This design was run with modified .lib files in place of the original ASAP7 PDK's. Gate delays, capacitances and power were changed (see the excerpt below), so these are not the results of the original ASAP7. The PDK's .lef, .gds and wire RC files are unchanged.

### config.mk
export PLATFORM = asap7
export DESIGN_NAME = regfile_wb_arbiter_flat
export DESIGN_NICKNAME = d
export VERILOG_FILES = /design/src/rtl/regfile_wb_arbiter_if.sv /design/src/rtl/regfile_wb_arbiter.sv /design/src/flat_wrapper.sv
export SDC_FILE = /design/constraint.sdc
export NUM_CORES = 1
export LEC_CHECK = 0
export BC_NLDM_LIB_FILES = /design/modified/asap7sc7p5t_AO_RVT_FF_nldm_211120.lib /design/modified/asap7sc7p5t_INVBUF_RVT_FF_nldm_220122.lib /design/modified/asap7sc7p5t_OA_RVT_FF_nldm_211120.lib /design/modified/asap7sc7p5t_SIMPLE_RVT_FF_nldm_211120.lib /design/modified/asap7sc7p5t_SEQ_RVT_FF_nldm_220123.lib
export BUFFER_PORTS_ARGS = -buffer_cell BUFx2_ASAP7_75t_R
export CAP_MARGIN = 20
export CELL_PAD_IN_SITES_DETAIL_PLACEMENT = 2
export CELL_PAD_IN_SITES_GLOBAL_PLACEMENT = 2
export CORE_UTILIZATION = 26
export CORNER = BC
export CTS_CLUSTER_SIZE = 12
export DETAILED_ROUTE_END_ITERATION = 10
export GPL_TIMING_DRIVEN = 1
export PLACE_DENSITY_LB_ADDON = 0.1
export SLEW_MARGIN = 15
export SYNTH_ARGS = -nofsm -noshare
export SYNTH_HDL_FRONTEND = slang
export SYNTH_SLANG_ARGS = --single-unit
### constraint.sdc
# times in ps, capacitances in fF
create_clock -name clk -period 200 [get_ports clk]
set_clock_uncertainty 5 [all_clocks]
set_input_delay 20 -clock clk [delete_from_list [all_inputs] [get_ports clk]]
set_output_delay 20 -clock clk [all_outputs]
set_load 2 [all_outputs]
### src/rtl/regfile_wb_arbiter_if.sv
`default_nettype none
// ============================================================================
// Module      : regfile_wb_arbiter_if
// Description : Bus bundle between the register-file write arbiter and its
//               clients (pipeline writeback, MDU, decode hazard lookup).
// Revision    : 1.0 - initial release
// ============================================================================
interface regfile_wb_arbiter_if #(
  parameter int DATA_W = 64,
  parameter int ADDR_W = 5
);
  // pipeline writeback
  logic              wb_valid;
  logic [ADDR_W-1:0] wb_rd;
  logic [DATA_W-1:0] wb_data;
  logic              wb_hold;
  // MDU issue and result
  logic              issue_valid;
  logic [ADDR_W-1:0] issue_rd;
  logic              mdu_valid;
  logic [ADDR_W-1:0] mdu_rd;
  logic [DATA_W-1:0] mdu_data;
  logic              mdu_ready;
  // decode hazard lookup
  logic [ADDR_W-1:0] rs1_addr;
  logic [ADDR_W-1:0] rs2_addr;
  logic [ADDR_W-1:0] rd_addr;
  logic              hazard;
  // register-file write port
  logic              rf_we;
  logic [ADDR_W-1:0] rf_waddr;
  logic [DATA_W-1:0] rf_wdata;

  // arbiter side
  modport slave (
    input  wb_valid, wb_rd, wb_data,
    output wb_hold,
    input  issue_valid, issue_rd,
    input  mdu_valid, mdu_rd, mdu_data,
    output mdu_ready,
    input  rs1_addr, rs2_addr, rd_addr,
    output hazard,
    output rf_we, rf_waddr, rf_wdata
  );

  // client side
  modport master (
    output wb_valid, wb_rd, wb_data,
    input  wb_hold,
    output issue_valid, issue_rd,
    output mdu_valid, mdu_rd, mdu_data,
    input  mdu_ready,
    output rs1_addr, rs2_addr, rd_addr,
    input  hazard,
    input  rf_we, rf_waddr, rf_wdata
  );
endinterface
`default_nettype wire

### src/rtl/regfile_wb_arbiter.sv
`default_nettype none
// ============================================================================
// Module      : regfile_wb_arbiter
// Description : Shares the register-file write port between pipeline
//               writeback (priority) and the MDU. One-entry skid buffer for
//               colliding MDU results, busy scoreboard for MDU destinations,
//               and a writeback-bubble request against MDU starvation.
// Revision    : 1.0 - initial release
// ============================================================================
module regfile_wb_arbiter #(
  parameter int DATA_W   = 64,
  parameter int ADDR_W   = 5,
  parameter int MAX_WAIT = 4
) (
  input  wire                  clk,
  input  wire                  reset,
  regfile_wb_arbiter_if.slave  bus
);

  localparam int         c_nreg = 1 << ADDR_W;
  localparam logic [3:0] c_max  = 4'(MAX_WAIT);

  typedef enum logic [0:0] {
    EMPTY = 1'b0,
    FULL  = 1'b1
  } state_t;

  state_t            r_state;
  logic [ADDR_W-1:0] r_buf_rd;
  logic [DATA_W-1:0] r_buf_data;
  logic [c_nreg-1:0] r_busy;
  logic [3:0]        r_cnt;
  logic              r_hold;

  logic              w_hs;
  logic              w_drain;
  logic              w_bypass;
  logic              w_capture;
  logic              w_sel;
  logic [ADDR_W-1:0] w_waddr;
  logic [DATA_W-1:0] w_wdata;
  logic [c_nreg-1:0] w_busy_nxt;
  logic [3:0]        w_cnt_nxt;

  assign bus.mdu_ready = (r_state == EMPTY);
  assign w_hs          = bus.mdu_valid & bus.mdu_ready;

  // Write-port source selection: writeback first, then the buffered result,
  // then a direct MDU bypass. An MDU result meeting writeback is buffered.
  always_comb begin
    w_drain   = 1'b0;
    w_bypass  = 1'b0;
    w_capture = 1'b0;
    w_waddr   = bus.wb_rd;
    w_wdata   = bus.wb_data;
    if (bus.wb_valid) begin
      w_capture = w_hs;
    end else if (r_state == FULL) begin
      w_drain = 1'b1;
      w_waddr = r_buf_rd;
      w_wdata = r_buf_data;
    end else if (w_hs) begin
      w_bypass = 1'b1;
      w_waddr  = bus.mdu_rd;
      w_wdata  = bus.mdu_data;
    end
  end

  assign w_sel        = bus.wb_valid | w_drain | w_bypass;
  // x0 writes are suppressed but the transaction itself still completes;
  // the write enable is also held low while reset is asserted.
  assign bus.rf_we    = w_sel & (w_waddr != '0) & reset;
  assign bus.rf_waddr = w_waddr;
  assign bus.rf_wdata = w_wdata;

  // Scoreboard update: MDU commit clears, issue sets (set wins), x0 never busy.
  always_comb begin
    w_busy_nxt = r_busy;
    if (w_drain | w_bypass) begin
      w_busy_nxt[w_waddr] = 1'b0;
    end
    if (bus.issue_valid) begin
      w_busy_nxt[bus.issue_rd] = 1'b1;
    end
    w_busy_nxt[0] = 1'b0;
  end

  // Blocked-cycle counter: counts only while a buffered result is held off by
  // writeback, saturates at the limit, and is zero otherwise.
  always_comb begin
    w_cnt_nxt = 4'd0;
    if ((r_state == FULL) && bus.wb_valid) begin
      w_cnt_nxt = (r_cnt == c_max) ? r_cnt : r_cnt + 4'd1;
    end
  end

  assign bus.hazard  = r_busy[bus.rs1_addr] | r_busy[bus.rs2_addr] | r_busy[bus.rd_addr];
  assign bus.wb_hold = r_hold;

  // Buffer state, scoreboard, starvation counter and registered bubble request.
  always_ff @(posedge clk or negedge reset) begin
    if (!reset) begin
      r_state    <= EMPTY;
      r_buf_rd   <= '0;
      r_buf_data <= '0;
      r_busy     <= '0;
      r_cnt      <= 4'd0;
      r_hold     <= 1'b0;
    end else begin
      case (r_state)
        EMPTY: begin
          if (w_capture) begin
            r_state    <= FULL;
            r_buf_rd   <= bus.mdu_rd;
            r_buf_data <= bus.mdu_data;
          end
        end
        FULL: begin
          if (w_drain) begin
            r_state <= EMPTY;
          end
        end
        default: r_state <= EMPTY;
      endcase
      r_busy <= w_busy_nxt;
      r_cnt  <= w_cnt_nxt;
      r_hold <= (w_cnt_nxt == c_max);
    end
  end

endmodule
`default_nettype wire

### src/flat_wrapper.sv
// flat-port wrapper written by rule: the top's interface ports become plain ports
module regfile_wb_arbiter_flat 
#(
  parameter int DATA_W   = 64,
  parameter int ADDR_W   = 5,
  parameter int MAX_WAIT = 4
)
  (clk, reset, bus_wb_valid, bus_wb_rd, bus_wb_data, bus_wb_hold, bus_issue_valid, bus_issue_rd, bus_mdu_valid, bus_mdu_rd, bus_mdu_data, bus_mdu_ready, bus_rs1_addr, bus_rs2_addr, bus_rd_addr, bus_hazard, bus_rf_we, bus_rf_waddr, bus_rf_wdata);
  regfile_wb_arbiter_if #(.DATA_W(DATA_W), .ADDR_W(ADDR_W)) bus_i ();
  input  wire clk;
  input  wire reset;
  input wire logic [$bits(bus_i.wb_valid)-1:0] bus_wb_valid;
  input wire logic [$bits(bus_i.wb_rd)-1:0] bus_wb_rd;
  input wire logic [$bits(bus_i.wb_data)-1:0] bus_wb_data;
  output wire logic [$bits(bus_i.wb_hold)-1:0] bus_wb_hold;
  input wire logic [$bits(bus_i.issue_valid)-1:0] bus_issue_valid;
  input wire logic [$bits(bus_i.issue_rd)-1:0] bus_issue_rd;
  input wire logic [$bits(bus_i.mdu_valid)-1:0] bus_mdu_valid;
  input wire logic [$bits(bus_i.mdu_rd)-1:0] bus_mdu_rd;
  input wire logic [$bits(bus_i.mdu_data)-1:0] bus_mdu_data;
  output wire logic [$bits(bus_i.mdu_ready)-1:0] bus_mdu_ready;
  input wire logic [$bits(bus_i.rs1_addr)-1:0] bus_rs1_addr;
  input wire logic [$bits(bus_i.rs2_addr)-1:0] bus_rs2_addr;
  input wire logic [$bits(bus_i.rd_addr)-1:0] bus_rd_addr;
  output wire logic [$bits(bus_i.hazard)-1:0] bus_hazard;
  output wire logic [$bits(bus_i.rf_we)-1:0] bus_rf_we;
  output wire logic [$bits(bus_i.rf_waddr)-1:0] bus_rf_waddr;
  output wire logic [$bits(bus_i.rf_wdata)-1:0] bus_rf_wdata;
  assign bus_i.wb_valid = bus_wb_valid;
  assign bus_i.wb_rd = bus_wb_rd;
  assign bus_i.wb_data = bus_wb_data;
  assign bus_wb_hold = bus_i.wb_hold;
  assign bus_i.issue_valid = bus_issue_valid;
  assign bus_i.issue_rd = bus_issue_rd;
  assign bus_i.mdu_valid = bus_mdu_valid;
  assign bus_i.mdu_rd = bus_mdu_rd;
  assign bus_i.mdu_data = bus_mdu_data;
  assign bus_mdu_ready = bus_i.mdu_ready;
  assign bus_i.rs1_addr = bus_rs1_addr;
  assign bus_i.rs2_addr = bus_rs2_addr;
  assign bus_i.rd_addr = bus_rd_addr;
  assign bus_hazard = bus_i.hazard;
  assign bus_rf_we = bus_i.rf_we;
  assign bus_rf_waddr = bus_i.rf_waddr;
  assign bus_rf_wdata = bus_i.rf_wdata;
  regfile_wb_arbiter #(.DATA_W(DATA_W), .ADDR_W(ADDR_W), .MAX_WAIT(MAX_WAIT)) u_core (.clk(clk), .reset(reset), .bus(bus_i));
endmodule
### asap7_excerpts/config.mk
# From asap7/config.mk (excerpt)
# The design's config.mk overrides what is set with ?=.
export DONT_USE_CELLS          = *x1p*_ASAP7* *xp*_ASAP7*
export DONT_USE_CELLS          += SDF* ICG*
export PLACE_DENSITY ?= 0.60
export MIN_ROUTING_LAYER       ?= M2
export MIN_CLK_ROUTING_LAYER   ?= M4
export MAX_ROUTING_LAYER       ?= M7
### asap7_excerpts/tech.lef
# From asap7/lef/asap7_tech_1x_201209.lef (excerpt)
LAYER M2
  TYPE ROUTING ;
  DIRECTION HORIZONTAL ;
  WIDTH 0.018 ;
  PITCH 0.045 0.036 ;
END M2
LAYER M3
  TYPE ROUTING ;
  DIRECTION VERTICAL ;
  PITCH 0.036 ;
  WIDTH 0.018 ;
END M3
LAYER M4
  TYPE ROUTING ;
  DIRECTION HORIZONTAL ;
  PITCH 0.048 ;
  WIDTH 0.024 ;
END M4
LAYER M5
  TYPE ROUTING ;
  DIRECTION VERTICAL ;
  PITCH 0.048 ;
  WIDTH 0.024 ;
END M5
LAYER M6
  TYPE ROUTING ;
  DIRECTION HORIZONTAL ;
  PITCH 0.064 ;
  WIDTH 0.032 ;
END M6
LAYER M7
  TYPE ROUTING ;
  DIRECTION VERTICAL ;
  PITCH 0.064 ;
  WIDTH 0.032 ;
  TYPE ROUTING ;
  DIRECTION VERTICAL ;
END M7
# From asap7/lef/asap7sc7p5t_28_R_1x_220121a.lef (excerpt)
SITE asap7sc7p5t
  CLASS CORE ;
  SIZE 0.054 BY 0.270 ;
END asap7sc7p5t
### asap7_excerpts/setRC.tcl
# From asap7/setRC.tcl (excerpt)
# Resistance in kohm and capacitance in fF, per um of wire. Final timing uses extracted values instead.
set_layer_rc -layer M2 -resistance 4.62311E-02 -capacitance 1.84542E-01
set_layer_rc -layer M3 -resistance 3.63251E-02 -capacitance 1.53955E-01
set_layer_rc -layer M4 -resistance 2.03083E-02 -capacitance 1.89434E-01
set_layer_rc -layer M5 -resistance 1.93005E-02 -capacitance 1.71593E-01
set_layer_rc -layer M6 -resistance 1.18619E-02 -capacitance 1.76146E-01
set_layer_rc -layer M7 -resistance 1.25311E-02 -capacitance 1.47030E-01
set_wire_rc -signal -resistance 3.23151E-02 -capacitance 1.73323E-01
set_wire_rc -clock -resistance 5.13971E-02 -capacitance 1.44549E-01
### asap7_excerpts/modified/cells.lib
/* modified .lib (not the original values) */
/* An excerpt, not the whole library; the values are the modified ones that the flow read. It holds,
   for a selection of cell families, the type with the most total area after synthesis (run 1). Some
   cells of the worst setup path after synthesis (run 1) are included. Delay tables are given for
   some arcs of that path, cut to the rows and columns near its slews and loads. The other tables
   are samples, cut to their first index points. All files have the units and conditions of the
   first. Everything else is left out. */
/* /design/modified/asap7sc7p5t_AO_RVT_FF_nldm_211120.lib (modified) */
library (asap7sc7p5t_AO_RVT_FF_nldm_211120) {
  delay_model : table_lookup;
  capacitive_load_unit (1,ff);
  leakage_power_unit : "1pW";
  time_unit : "1ps";
  voltage_unit : "1V";
  nom_voltage : 0.77;
  lu_table_template (delay_template_7x7_x1) {
    variable_1 : input_net_transition;
    variable_2 : total_output_net_capacitance;
  }
  power_lut_template (power_template_7x7_x1) {
    variable_1 : input_transition_time;
    variable_2 : total_output_net_capacitance;
  }
  cell (AOI22x1_ASAP7_75t_R) {
    area : 0.1458;
    leakage_power () {
      value : 134.973;
    }
    pin (Y) {
      direction : output;
      function : "(!A1 * !B1) + (!A1 * !B2) + (!A2 * !B1) + (!A2 * !B2)";
      timing () {
        related_pin : "A1";
        timing_sense : negative_unate;
        timing_type : combinational;
        cell_rise (delay_template_7x7_x1) {
          index_1 ("5, 10, 20");
          index_2 ("0.72, 1.44, 2.88");
          values ( \
            "5.71917, 6.93344, 9.27987", \
            "6.69779, 7.90618, 10.2901", \
            "8.47366, 9.88301, 12.2592" \
          );
        }
      }
      internal_power () {
        related_pin : "B2";
        when : "(!A1 * !A2 * B1)";
        rise_power (power_template_7x7_x1) {
          index_1 ("5, 10, 20");
          index_2 ("0.72, 1.44");
          values ( \
            "1.17129, 1.18617", \
            "1.14779, 1.1631", \
            "1.13258, 1.14031" \
          );
        }
      }
    }
    pin (A1) {
      direction : input;
      capacitance : 1.07902;
    }
    pin (A2) {
      direction : input;
      capacitance : 1.20146;
    }
    pin (B1) {
      direction : input;
      capacitance : 0.992871;
    }
    pin (B2) {
      direction : input;
      capacitance : 1.1237;
    }
  }
}
/* /design/modified/asap7sc7p5t_INVBUF_RVT_FF_nldm_220122.lib (modified) */
library (asap7sc7p5t_INVBUF_RVT_FF_nldm_211120) {
  lu_table_template (delay_template_7x7_x1) {
    variable_1 : input_net_transition;
    variable_2 : total_output_net_capacitance;
  }
  cell (BUFx2_ASAP7_75t_R) {
    area : 0.0729;
    leakage_power () {
      value : 86.9786;
    }
    pin (Y) {
      direction : output;
      function : "A";
      timing () {
        related_pin : "A";
        timing_sense : positive_unate;
        timing_type : combinational;
        cell_rise (delay_template_7x7_x1) {
          index_1 ("20, 40, 80");
          index_2 ("2.88, 5.76, 11.52");
          values ( \
            "21.7282, 26.3126, 35.001", \
            "25.9661, 30.5656, 39.3369", \
            "31.4737, 36.1807, 44.887" \
          );
        }
      }
    }
    pin (A) {
      direction : input;
      capacitance : 0.490486;
    }
  }
  cell (INVx1_ASAP7_75t_R) {
    area : 0.04374;
    leakage_power () {
      value : 40.4441;
    }
    pin (Y) {
      direction : output;
      function : "!A";
      timing () {
        related_pin : "A";
        timing_sense : negative_unate;
        timing_type : combinational;
        cell_fall (delay_template_7x7_x1) {
          index_1 ("20, 40");
          index_2 ("5.76, 11.52");
          values ( \
            "14.4495, 23.4161", \
            "18.5299, 27.8167" \
          );
        }
      }
    }
    pin (A) {
      direction : input;
      capacitance : 0.724739;
    }
  }
}
/* /design/modified/asap7sc7p5t_OA_RVT_FF_nldm_211120.lib (modified) */
library (asap7sc7p5t_OA_RVT_FF_nldm_211120) {
  lu_table_template (delay_template_7x7_x1) {
    variable_1 : input_net_transition;
    variable_2 : total_output_net_capacitance;
  }
  power_lut_template (power_template_7x7_x1) {
    variable_1 : input_transition_time;
    variable_2 : total_output_net_capacitance;
  }
  cell (OA22x2_ASAP7_75t_R) {
    area : 0.1458;
    leakage_power () {
      value : 127.279;
    }
    pin (Y) {
      direction : output;
      function : "(A1 * B1) + (A1 * B2) + (A2 * B1) + (A2 * B2)";
      internal_power () {
        related_pin : "B2";
        when : "(!A1 * A2 * !B1)";
        rise_power (power_template_7x7_x1) {
          index_1 ("5, 10");
          index_2 ("1.44, 2.88, 5.76");
          values ( \
            "0.244343, 0.255068, 0.26768", \
            "0.237807, 0.248109, 0.260855" \
          );
        }
      }
    }
    pin (A1) {
      direction : input;
      capacitance : 0.659679;
    }
    pin (A2) {
      direction : input;
      capacitance : 0.701558;
    }
    pin (B1) {
      direction : input;
      capacitance : 0.608259;
    }
    pin (B2) {
      direction : input;
      capacitance : 0.667662;
    }
  }
  cell (OAI21x1_ASAP7_75t_R) {
    area : 0.11664;
    pin (Y) {
      direction : output;
      function : "(!A1 * !A2) + (!B)";
      timing () {
        related_pin : "A1";
        timing_sense : negative_unate;
        timing_type : combinational;
        cell_rise (delay_template_7x7_x1) {
          index_1 ("10, 20, 40, 80");
          index_2 ("2.88, 5.76");
          values ( \
            "15.6177, 23.3734", \
            "19.035, 26.8539", \
            "24.5967, 33.7409", \
            "32.337, 44.0833" \
          );
        }
      }
    }
    pin (A1) {
      direction : input;
      capacitance : 1.33835;
    }
    pin (A2) {
      direction : input;
      capacitance : 1.16523;
    }
    pin (B) {
      direction : input;
      capacitance : 1.4892;
    }
  }
}
/* /design/modified/asap7sc7p5t_SIMPLE_RVT_FF_nldm_211120.lib (modified) */
library (asap7sc7p5t_SIMPLE_RVT_FF_nldm_250407) {
  lu_table_template (delay_template_7x7) {
    variable_1 : input_net_transition;
    variable_2 : total_output_net_capacitance;
  }
  cell (AND3x1_ASAP7_75t_R) {
    area : 0.08748;
    cell_leakage_power : 65.1271;
    leakage_power () {
      value : 65.1271;
    }
    pin (Y) {
      direction : output;
      function : "(A * B * C)";
      timing () {
        related_pin : "A";
        timing_sense : positive_unate;
        timing_type : combinational;
        cell_rise (delay_template_7x7) {
          index_1 ("5, 10, 20");
          index_2 ("0.72, 1.44");
          values ( \
            "11.8655, 13.7939", \
            "12.8114, 14.7291", \
            "14.6865, 16.6143" \
          );
        }
      }
    }
    pin (A) {
      direction : input;
      capacitance : 0.803586;
    }
    pin (B) {
      direction : input;
      capacitance : 0.75331;
    }
    pin (C) {
      direction : input;
      capacitance : 0.793863;
    }
  }
  cell (NAND2x1_ASAP7_75t_R) {
    area : 0.08748;
    cell_leakage_power : 124.139;
    leakage_power () {
      value : 124.139;
    }
    pin (Y) {
      direction : output;
      function : "(!A) + (!B)";
      timing () {
        related_pin : "A";
        timing_sense : negative_unate;
        timing_type : combinational;
        cell_rise (delay_template_7x7) {
          index_1 ("5, 10, 20");
          index_2 ("0.72, 1.44, 2.88");
          values ( \
            "8.14269, 10.2451, 14.3318", \
            "9.86368, 11.9786, 16.0931", \
            "12.909, 15.4254, 19.7022" \
          );
        }
      }
    }
    pin (A) {
      direction : input;
      capacitance : 0.960292;
    }
    pin (B) {
      direction : input;
      capacitance : 0.961689;
    }
  }
  cell (NOR2x1_ASAP7_75t_R) {
    area : 0.08748;
    cell_leakage_power : 68.3506;
    leakage_power () {
      value : 68.3506;
    }
    pin (Y) {
      direction : output;
      function : "(!A * !B)";
      timing () {
        related_pin : "A";
        timing_sense : negative_unate;
        timing_type : combinational;
        cell_rise (delay_template_7x7) {
          index_1 ("5, 10");
          index_2 ("0.72, 1.44");
          values ( \
            "5.83477, 7.45926", \
            "6.88282, 8.55916" \
          );
        }
      }
    }
    pin (A) {
      direction : input;
      capacitance : 1.14391;
    }
    pin (B) {
      direction : input;
      capacitance : 1.1594;
    }
  }
  cell (OR3x1_ASAP7_75t_R) {
    area : 0.08748;
    cell_leakage_power : 125.956;
    leakage_power () {
      value : 125.956;
    }
    pin (Y) {
      direction : output;
      function : "(A) + (B) + (C)";
    }
    pin (A) {
      direction : input;
      capacitance : 0.738675;
    }
    pin (B) {
      direction : input;
      capacitance : 0.692901;
    }
    pin (C) {
      direction : input;
      capacitance : 0.730283;
    }
  }
  cell (OR5x1_ASAP7_75t_R) {
    area : 0.11664;
    pin (Y) {
      direction : output;
      function : "(A) + (B) + (C) + (D) + (E)";
      timing () {
        related_pin : "E";
        timing_sense : positive_unate;
        timing_type : combinational;
        cell_fall (delay_template_7x7) {
          index_1 ("5, 10, 20");
          index_2 ("0.72, 1.44");
          values ( \
            "26.1519, 28.7872", \
            "26.8454, 29.4742", \
            "28.0526, 30.6834" \
          );
        }
      }
    }
    pin (A) {
      direction : input;
      capacitance : 0.641094;
    }
    pin (B) {
      direction : input;
      capacitance : 0.5904;
    }
    pin (C) {
      direction : input;
      capacitance : 0.588136;
    }
    pin (D) {
      direction : input;
      capacitance : 0.588594;
    }
    pin (E) {
      direction : input;
      capacitance : 0.634663;
    }
  }
  cell (TIEHIx1_ASAP7_75t_R) {
    area : 0.04374;
    cell_leakage_power : 1.04646;
    leakage_power () {
      value : 1.04646;
    }
    pin (H) {
      direction : output;
      function : "1";
    }
  }
  cell (XNOR2x2_ASAP7_75t_R) {
    area : 0.16038;
    cell_leakage_power : 191.413;
    leakage_power () {
      value : 191.413;
    }
    pin (Y) {
      direction : output;
      function : "(A * B) + (!A * !B)";
      timing () {
        related_pin : "A";
        timing_sense : non_unate;
        timing_type : combinational;
        cell_rise (delay_template_7x7) {
          index_1 ("5, 10, 20");
          index_2 ("1.44, 2.88");
          values ( \
            "17.625, 19.5523", \
            "18.6071, 20.539", \
            "20.326, 22.2554" \
          );
        }
      }
    }
    pin (A) {
      direction : input;
      capacitance : 1.20129;
    }
    pin (B) {
      direction : input;
      capacitance : 1.12592;
    }
  }
}
/* /design/modified/asap7sc7p5t_SEQ_RVT_FF_nldm_220123.lib (modified) */
library (asap7sc7p5t_SEQ_RVT_FF_nldm_220123) {
  lu_table_template (delay_template_7x7) {
    variable_1 : input_net_transition;
    variable_2 : total_output_net_capacitance;
  }
  power_lut_template (passive_power_template_7x1) {
    variable_1 : input_transition_time;
  }
  cell (DFFASRHQNx1_ASAP7_75t_R) {
    area : 0.37908;
    leakage_power () {
      value : 299.353;
    }
    pin (QN) {
      direction : output;
      function : "IQN";
      timing () {
        related_pin : "CLK";
        timing_sense : non_unate;
        timing_type : rising_edge;
        cell_rise (delay_template_7x7) {
          index_1 ("5, 10");
          index_2 ("1.44, 2.88");
          values ( \
            "38.8568, 44.4532", \
            "40.321, 45.9201" \
          );
        }
      }
    }
    pin (CLK) {
      direction : input;
      capacitance : 0.548436;
      internal_power () {
        when : "(!D * !RESETN * !SETN * !QN)";
        rise_power (passive_power_template_7x1) {
          index_1 ("5, 10");
          values ( \
            "0.62217, 0.613168" \
          );
        }
      }
    }
    pin (D) {
      direction : input;
      capacitance : 0.679538;
    }
    pin (RESETN) {
      direction : input;
      capacitance : 0.875171;
    }
    pin (SETN) {
      direction : input;
      capacitance : 1.26926;
    }
    ff (IQN,IQNN) {
      clear : "!SETN";
      clocked_on : "CLK";
      next_state : "!D";
      preset : "!RESETN";
    }
  }
}
# results with the modified .lib
# Cells and area after synthesis (run 1), for the excerpt's cell types
# synth_cell_usage
cell_type	n	area_um2
DFFASRHQNx1	106	40.182
AOI22x1	68	9.914
OA22x2	64	9.331
NOR2x1	70	6.124
INVx1	126	5.511
NAND2x1	55	4.811
BUFx2	59	4.301
OAI21x1	31	3.616
OR3x1	25	2.187
AND3x1	18	1.575
OR5x1	2	0.233
XNOR2x2	1	0.160
TIEHIx1	1	0.044
other types (19)	274	27.848
total	900	115.838

# Slew, load and delay along the worst setup path after synthesis (run 1)
# Ideal clock, no wire load.
# synth_launch
path_type	register to output
launch_clk_at_ps	0.0
# synth_arcs
cell_type	arc	edges	input_transition_ps	fanout	load_cap_fF	arc_delay_ps
DFFASRHQNx1	CLK->QN	rise->rise	0.0	2	2.49	41.5
BUFx2	A->Y	rise->rise	24.0	8	6.05	27.6
INVx1	A->Y	rise->fall	23.6	8	7.52	17.9
OAI21x1	A1->Y	fall->rise	27.2	5	4.57	25.9
INVx2	A->Y	rise->fall	37.2	6	5.75	12.1
OR5x1	E->Y	fall->fall	15.0	1	0.46	26.5
OA211x2	B->Y	fall->fall	8.2	1	2.00	29.4
# synth_capture
t_arrival_ps	180.9
t_required_ps	175.0
setup_slack_ps	-5.9

# results with the modified .lib
==> flow_summary.ini, run 1 <==
[grt]
grt_pass1_vias = 11300
globalRouteOverflowTotal = 0
grt_start_max_net_pins = 65
track_usage = 0.0904
grt_pass1_wl_um = 6090

[logic_synthesis]
synth_cell_types = 32
ys.flop_type = DFFASRHQNx1
synth_top_area_cell = DFFASRHQNx1
synth_top_area_frac = 0.347
async_flop_share = 1.00
yosysSeqAreaShare = 0.347
synthTopCellsByArea = DFFASRHQNx1 (35%), AOI22x1 (8.6%), OA22x2 (8.1%)
synth-seq-cells = 106
synth_area_um2 = 116
synthCells = 900
syn_avg_cell_area_um2 = 0.129
synth_warnings = 1
synth_most_common_cell = INVx1
synthTopCellsByCount = INVx1 (126), DFFASRHQNx1 (106), AO21x1 (104), OA21x2 (76), NOR2x1 (70)

[finish]
antenna_cells = 0
stdcell_area_um2 = 165
drive_gt1_frac = 0.521
layout.nets = 1654
fillers = 2834
syn_to_final_growth_pct = 42.4
postLayoutCoreUtil = 0.377
stdcell_count = 1650

[drt]
wirelength_um = 4000
final_antenna_net_count = 0
drc = 0
vias_per_cell = 6.67
wl_per_cell_um = 2.43
drtIter0Drc = 187
vias = 11000
dr.pass1.iters = 4

[power]
switching_power_mw = 1.09
internal_power_mw = 3.44
pwr-share-seq = 0.419
finalPower_mw = 4.53
p_sw_frac = 0.240
p_comb_frac = 0.418
ir_worst_vdd_uv = 7540
p_leak_nw = 99.5
power_density_nw_per_um2 = 27400
p_clk_frac = 0.163

[setup_path]
slowest_stage = DFFASRHQNx1
crit_path_max_incr_delay_ps = 52
crit_chain = NOR2x2 -> BUFx3 -> BUFx12f -> AOI22x1 -> OA21x2 -> BUFx2
reg2reg_slack_ps = 6
rr_worst_depth = 9
cp_max_fo = 25
required_ps = 175
path_class = flip-flop to output pin
cp-end-kind = output pin
critPathCapture = bus_rf_wdata[29]
startpoint = u_core.r_state$_DFF_PN0_
r2r_start = u_core.r_state$_DFF_PN0_
critPathLaunchType = flip-flop
r2r-end = u_core.r_busy[1]$_DFF_PN0_
critPathArrivalTime_ps = 233

[cts]
cts-buffers-inserted = 9
insertion_delay_ps = 59
clockBufferDepth = 2
clockRootBuffer = BUFx4
htreeDepth = 3
cts_sinks = 106
clk_pin_slew_ps = 27
cts_tree = done

[placement]
postPlaceCellArea_um2 = 143
dp_hpwl_um = 2890
port_buffers = 235
place.gp.congestion = 0.548
post-place-cells = 1380

[hold_path]
hp-class = input pin to flip-flop

[sta]
finalHoldViolations = 0
fmax_mhz = 3880
rsz0062_at_grt = true
setup_viol = 71
timing.final.crit_share = 1.29
period_minus_slack_ps = 258
slew_headroom = 0.504
setup_slack_ps = -57.7
slew_violations = 0
tightestPinTransition_ps = 159
setup_tns_ps = -3227

[die]
start_util = 0.265
die_w_um = 23.1
row_count = 77
fp.dieArea_um2 = 534
die_y_um = 23.1
boundaryPins = 236
fp.coreArea_um2 = 438

[status]
violations = setup timing
status = complete, but fails checks

[flow_run]
cap_violations = 0
## worst max-delay path: cells and delay by family, from the launching register on
| family | cells | cell delay (ps) |
|---|---|---|
| AO/OA/AOI/OAI | 2 | 29 |
| AND/OR/NAND/NOR | 1 | 19 |
| buffers and inverters | 3 | 56 |
| flip-flops | 1 | 52 |
## power groups by stage
stage	clock, mW	sequential (mW)	combinational (mW)
after floorplan	0	1.91	1.10
after global placement	0	1.94	1.54
after detailed placement	0	1.94	1.55
after CTS	0.758	1.90	1.86
after global routing	0.776	1.91	1.97
final	0.739	1.90	1.89
## stage by stage
| step | setup slack [ps] | hold WS [ps] |
|---|---|---|
| floorplan | -4.75 | -1.23 |
| global placement | -5.76 | 27.9 |
| detailed placement | -7.49 | 28.1 |
| CTS | -60.7 | 0.0354 |
| global route | -67.9 | 0.116 |
| finish | -57.7 | 4.38 |
## cells by family after synthesis
group / after synthesis / synth area share
AOI/OAI and AO/OA: 408 / 0.415
xor gates and xnor gates: 2 / 0.00277
buffers and inverters: 201 / 0.0964
DFF: 106 / 0.347
other: 1 / 0.000378
and+or+nand+nor: 182 / 0.139
## timing repair
action | CTS | global route
hold buffers | 232 | 9
hold endpoints to repair | 159 | 9
gates resized for setup | 26 | 10
pin swaps | 7 | 6
endpoints found under the setup margin | 71 | 86
setup buffers | 7 | 9
## worst min path at each step
stage | startpoint | end | slack (ps) | cells after the start
after floorplan | reset | u_core.bus.wb_hold$_DFF_PN0_ | -1 | 0
after global placement | bus_mdu_data[53] | u_core.r_buf_data[53]$_DFFE_PN0P_ | 28 | 2
after detailed placement | bus_mdu_data[46] | u_core.r_buf_data[46]$_DFFE_PN0P_ | 28 | 2
after CTS | bus_mdu_data[46] | u_core.r_buf_data[46]$_DFFE_PN0P_ | 0.04 | 5
after global routing | bus_mdu_data[51] | u_core.r_buf_data[51]$_DFFE_PN0P_ | 0.1 | 5
final | bus_issue_valid | u_core.r_busy[26]$_DFF_PN0_ | 4 | 4
## layout by cell type (no fill, tap or decap), drive strengths merged
master,synthesis,final
AND2,5,5
AND3,18,18
AND4,1,1
AO21,104,104
AO22,3,3
AO221,2,2
AO31,2,2
AO32,1,1
AOI21,4,4
AOI22,68,68
BUF,71,562
DFFASRHQN,106,106
INV,130,130
NAND2,55,55
NOR2,70,70
NOR3,1,1
OA21,76,76
OA211,46,46
OA22,64,64
OA31,3,3
OA33,4,4
OAI21,31,31
OR2,5,5
OR3,25,25
OR5,2,2
TIEHI,1,106
XNOR2,1,1
XOR2,1,1
## registers in the layout, summed over array words and instances (netlist names)
signal              flops
u_core.r_buf_data      64
u_core.r_busy          31
u_core.r_buf_rd         5
u_core.r_cnt            4
u_core.bus.wb_hold      1
u_core.r_state          1
## metal layers
metal | vias to the layer above | GRT usage | routed length [um]
M5 | 4 | 0.0258 | 169
M4 | 159 | 0.0377 | 311
M1 | 4242 | - | -
M6 | 0 | 0.00128 | 6
M3 | 431 | 0.185 | 1940
M2 | 6175 | 0.191 | 1570
M7 | - | 0 | 0
## layout make-up
cell class	instances	area, um^2	share of cell area
clock buffer	16	2.00	0.0121
tap	154	4.49	0.0272
timing repair buffer	546	43.2	0.262
tie	106	4.64	0.0281
inverter	130	5.76	0.0349
sequential	106	40.2	0.244
multi-input combinational	592	64.7	0.392
(Power assumes the default switching activity.)
==> run 2, diff against run 1 <==
==> constraint.sdc (replaced) <==
# times in ps, capacitances in fF
create_clock -name clk -period 200 [get_ports clk]
set_clock_uncertainty 5 [all_clocks]
set_input_delay 60 -clock clk [delete_from_list [all_inputs] [get_ports clk]]
set_output_delay 60 -clock clk [all_outputs]
set_load 2 [all_outputs]
# results with the modified .lib
==> flow_summary.ini, run 2 (synthesis gave the netlist of run 1 again) <==
[grt]
grt_pass1_vias = 10300
grt_start_max_net_pins = 53
globalRouteOverflowTotal = 0
track_usage = 0.0896
grt_pass1_wl_um = 5930

[sta]
finalHoldViolations = 0
fmax_mhz = 3330
rsz0062_at_grt = true
tightestPinTransition_ps = 124
timing.final.crit_share = 1.50
setup_tns_ps = -6073
period_minus_slack_ps = 300
setup_slack_ps = -100
setup_viol = 78
slew_headroom = 0.613
slew_violations = 0

[die]
fp.dieArea_um2 = 534
start_util = 0.265
die_y_um = 23.1
die_w_um = 23.1
row_count = 77
boundaryPins = 236
fp.coreArea_um2 = 438

[placement]
dp_hpwl_um = 2990
place.gp.congestion = 0.537
post-place-cells = 1432
dp_slack_ps = -90.5
port_buffers = 235

[drt]
vias_per_cell = 6.90
wl_per_cell_um = 2.62
drc = 0
vias = 10600
drtIter0Drc = 201
wirelength_um = 4000
dr.pass1.iters = 3
final_antenna_net_count = 0

[setup_path]
required_ps = 135
rr_worst_depth = 9
r2r_start = u_core.r_state$_DFF_PN0_
reg2reg_slack_ps = -2
path_class = flip-flop to output pin
cp_max_fo = 5
crit_top_cell = BUFx6f
crit_chain = BUFx6f -> BUFx12f -> INVx6 -> OAI21x1 -> INVx2 -> OR5x1 -> OA211x2 -> BUFx6f
cp-end-kind = output pin
critPathLaunchType = flip-flop
r2r-end = u_core.r_busy[19]$_DFF_PN0_
slowest_stage = DFFASRHQNx1
crit_path_max_incr_delay_ps = 43
critPathArrivalTime_ps = 235
cp.buffers_inverters = 5
critPathTopFamily = buffers and inverters

[cts]
htreeDepth = 3
insertion_delay_ps = 60
clockRootBuffer = BUFx4
cts_sinks = 106
cts-buffers-inserted = 9
cts_tree = done
clk_pin_slew_ps = 28
clockBufferDepth = 2

[status]
violations = setup timing
status = complete, but fails checks

[hold_path]
min_path_cells = 2
min_from = bus_mdu_data[51]
hp-class = input pin to flip-flop
min_to = u_core.r_buf_data[51]$_DFFE_PN0P_

[finish]
antenna_cells = 0
stdcell_count = 1529
layout.nets = 1533
final_common_cell = BUFx2
largestRegisters = u_core.r_buf_data (64), u_core.r_busy (31), u_core.r_buf_rd (5)
largest_reg_flops = 64
layout_common_cells = BUFx2 (208), INVx1 (123), BUFx6f (106), DFFASRHQNx1 (106), TIEHIx1 (106)
syn_to_final_growth_pct = 43.0
drive_gt1_frac = 0.483
largest_register = u_core.r_buf_data

[power]
power_density_nw_per_um2 = 28000
finalPower_mw = 4.63
ir_worst_vdd_uv = 7380
p_leak_nw = 106

[flow_run]
cap_violations = 0
## run 2: timing repair
item	4_1_cts	5_1_grt
pin swaps	48	13
hold endpoints to repair	16	31
cloned	10	2
setup buffers	22	8
setup endpoints to repair	94	98
resized for setup	228	14
hold buffers	16	31
## run 2: per-layer routing
layer	wire, um	global-route usage
M7	0	0
M6	0	0
M5	204	0.0320
M4	266	0.0292
M3	1930	0.180
M2	1610	0.197
## run 2: layout make-up
cell class                      count  area [um^2]
Fill cell                        2756          272
Multi-Input combinational cell    593         65.0
Timing Repair Buffer              424         43.2
Sequential cell                   106         40.2
Inverter                          130         5.86
Tie cell                          106         4.64
Tap cell                          154         4.49
Clock buffer                       12         1.65
Clock inverter                      4        0.554
## run 2: worst max-delay path by stage
stage                                        start    endpoint  slack (ps)  cells after the start
after floorplan                      bus_mdu_valid   bus_rf_we         -56                      7
after global placement             bus_rs1_addr[0]  bus_hazard         -90                      9
after detailed placement           bus_rs1_addr[0]  bus_hazard         -91                      9
after CTS                 u_core.r_state$_DFF_PN0_   bus_rf_we        -103                      8
after global routing      u_core.r_state$_DFF_PN0_   bus_rf_we        -111                      8
final                     u_core.r_state$_DFF_PN0_   bus_rf_we        -100                      8
## run 2: through the flow
stage	cell area, um^2	hold WS [ps]	util
final	166	5.05	0.378
after global routing	166	0.0323	0.378
after CTS	163	0.0405	0.373
after detailed placement	148	35.8	0.338
after global placement	148	35.3	0.338
after floorplan	121	33.9	-
## run 2: worst register-to-register path, stage by stage, from the launching register on
cell and delay [ps]:
DFFASRHQNx1 43, BUFx6f 19, BUFx12f 19, INVx6 5, BUFx6f 19, BUFx12f 22, AO22x2 17, AND3x2 18
AO21x1 16, OAI21x1 6
## run 2: power by group
| part | total, mW | switching [mW] | internal (mW) |
|---|---|---|---|
| Sequential | 1.89 | 0.177 | 1.71 |
| Clock | 0.715 | 0.308 | 0.407 |
| Combinational | 2.03 | 0.634 | 1.40 |
| Total | 4.63 | 1.12 | 3.52 |
==> run 3, diff against run 2 <==
==> constraint.sdc (replaced) <==
# times in ps, capacitances in fF
create_clock -name clk -period 314 [get_ports clk]
set_clock_uncertainty 5 [all_clocks]
set_input_delay 94.2 -clock clk [delete_from_list [all_inputs] [get_ports clk]]
set_output_delay 94.2 -clock clk [all_outputs]
set_load 2 [all_outputs]
# results with the modified .lib
==> flow_summary.ini, run 3 (synthesis gave the netlist of run 1 again) <==
[status]
status = complete, but fails checks
violations = setup timing

[finish]
postLayoutCoreUtil = 0.353
antenna_cells = 0
layout.nets = 1442
syn_to_final_growth_pct = 33.4
stdcell_count = 1438
stdcell_area_um2 = 154
largestRegisters = u_core.r_buf_data (64), u_core.r_busy (31), u_core.r_buf_rd (5)
ff_latch_area_um2 = 40.2
fillers = 2647
multiInputGateArea_um2 = 64.6
drive_gt1_frac = 0.442
largest_reg_flops = 64
final_common_cell = BUFx2
layout_common_cells = BUFx2 (187), INVx1 (123), DFFASRHQNx1 (106), TIEHIx1 (106), AO21x1 (104)
largest_register = u_core.r_buf_data

[setup_path]
required_ps = 215
path_class = flip-flop to output pin
crit_path_max_incr_delay_ps = 51
r2r-end = u_core.r_buf_data[7]$_DFFE_PN0P_
slowest_stage = DFFASRHQNx1
reg2reg_slack_ps = 106
critPathArrivalTime_ps = 243
r2r_start = u_core.r_state$_DFF_PN0_
crit_chain = BUFx3 -> NOR2x2 -> AOI22x1 -> OAI21x1 -> INVx2 -> OR5x1 -> OA211x2 -> BUFx6f
cp-end-kind = output pin
cp_max_fo = 8
rr_worst_depth = 5
critPathLaunchType = flip-flop

[sta]
setup_slack_ps = -27.9
period_minus_slack_ps = 342
tightestPinTransition_ps = 162
setup_tns_ps = -1371
fmax_mhz = 2920
slew_violations = 0
timing.final.crit_share = 1.09
finalHoldViolations = 0
rsz0062_at_grt = true
setup_viol = 66
slew_headroom = 0.494

[die]
row_count = 77
boundaryPins = 236
fp.dieArea_um2 = 534
die_w_um = 23.1
fp.coreArea_um2 = 438
start_util = 0.265
die_y_um = 23.1

[drt]
final_antenna_net_count = 0
drtIter0Drc = 150
wirelength_um = 3920
vias_per_cell = 7.08
dr.pass1.iters = 3
vias = 10200
drc = 0
wl_per_cell_um = 2.72

[hold_path]
hp-class = input pin to asynchronous set/reset pin

[grt]
grt_pass1_vias = 10000
track_usage = 0.0879
grt_start_max_net_pins = 62
grt_pass1_wl_um = 5830
globalRouteOverflowTotal = 0

[flow_run]
cap_violations = 0

[power]
internal_power_mw = 2.08
p_comb_frac = 0.394
ir_worst_vdd_uv = 3760
p_leak_nw = 97.4
p_sw_frac = 0.247
pwr-share-seq = 0.438
p_clk_frac = 0.168
finalPower_mw = 2.77
power_density_nw_per_um2 = 17900
switching_power_mw = 0.684

[cts]
htreeDepth = 3
clockBufferDepth = 2
cts-buffers-inserted = 9
cts_sinks = 106
clockRootBuffer = BUFx4
clk_pin_slew_ps = 28
insertion_delay_ps = 60
cts_tree = done

[placement]
place.gp.congestion = 0.539
port_buffers = 235
post-place-cells = 1395
postPlaceCellArea_um2 = 144
dp_hpwl_um = 2940
run 3: changes by cell type in the layout (fill, tap and decap cells not counted), sizes merged:
cell | previous run | this run
CKINVDC | 1 | 0
BUF | 436 | 347
NOR2 | 71 | 70
run 3: worst max-delay path by stage:
stage                                        start    endpoint  slack (ps)  cells after the start
after CTS                          bus_rs1_addr[0]  bus_hazard         -27                      9
final                     u_core.r_state$_DFF_PN0_   bus_rf_we         -28                      8
after detailed placement           bus_rs1_addr[0]  bus_hazard         -38                      9
after global placement             bus_rs1_addr[0]  bus_hazard         -39                      9
after global routing      u_core.r_state$_DFF_PN0_   bus_rf_we         -40                      8
after floorplan                      bus_mdu_valid   bus_rf_we         -10                      7
run 3: power by group through the flow:
stage / Clock (mW) / Combinational [mW] / Sequential [mW]
5_1_grt: 0.487 / 1.13 / 1.22
3_5_place_dp: 0 / 0.974 / 1.24
6_report: 0.464 / 1.09 / 1.21
4_1_cts: 0.473 / 1.07 / 1.21
3_3_place_gp: 0 / 0.969 / 1.24
2_1_floorplan: 0 / 0.702 / 1.22
run 3: timing repair:
| item | CTS | global route |
|---|---|---|
| gates cloned | 9 | 1 |
| gates resized for setup | 122 | 22 |
| setup buffers | 10 | 8 |
| setup endpoints to repair | 69 | 70 |
| pin swaps | 37 | 3 |
| hold buffers | 0 | 0 |
run 3: critical path, delay by kind of cell (launching register included):
kind | cells | cell delay, ps
DFF | 1 | 51
AOI/OAI and AO/OA | 3 | 46
buffers and inverters | 3 | 43
and+or+nand+nor | 2 | 39
run 3: metal layers:
metal | wire length (um) | vias up | track usage
M4 | 257 | 148 | 0.0329
M2 | 1600 | 5808 | 0.192
M7 | 0 | - | 0
M3 | 1880 | 405 | 0.177
M5 | 179 | 0 | 0.0263
M1 | - | 3817 | -
M6 | 0 | 0 | 0
run 3: layout make-up:
cell class,count,area share
tap,154,0.0291
inverter,130,0.0377
clock inverter,3,0.00132
timing repair buffer,334,0.212
sequential,106,0.260
clock buffer,13,0.0116
multi-input combinational,592,0.418
tie,106,0.0300
run 3: stage by stage:
| step | setup WS (ps) | hold slack (ps) |
|---|---|---|
| 6_report | -27.9 | 22.2 |
| 5_1_grt | -40.2 | 16.7 |
| 4_1_cts | -26.8 | 18.7 |
| 3_5_place_dp | -37.8 | 35.9 |
| 3_3_place_gp | -38.5 | 35.3 |
| 2_1_floorplan | -10.2 | 33.9 |
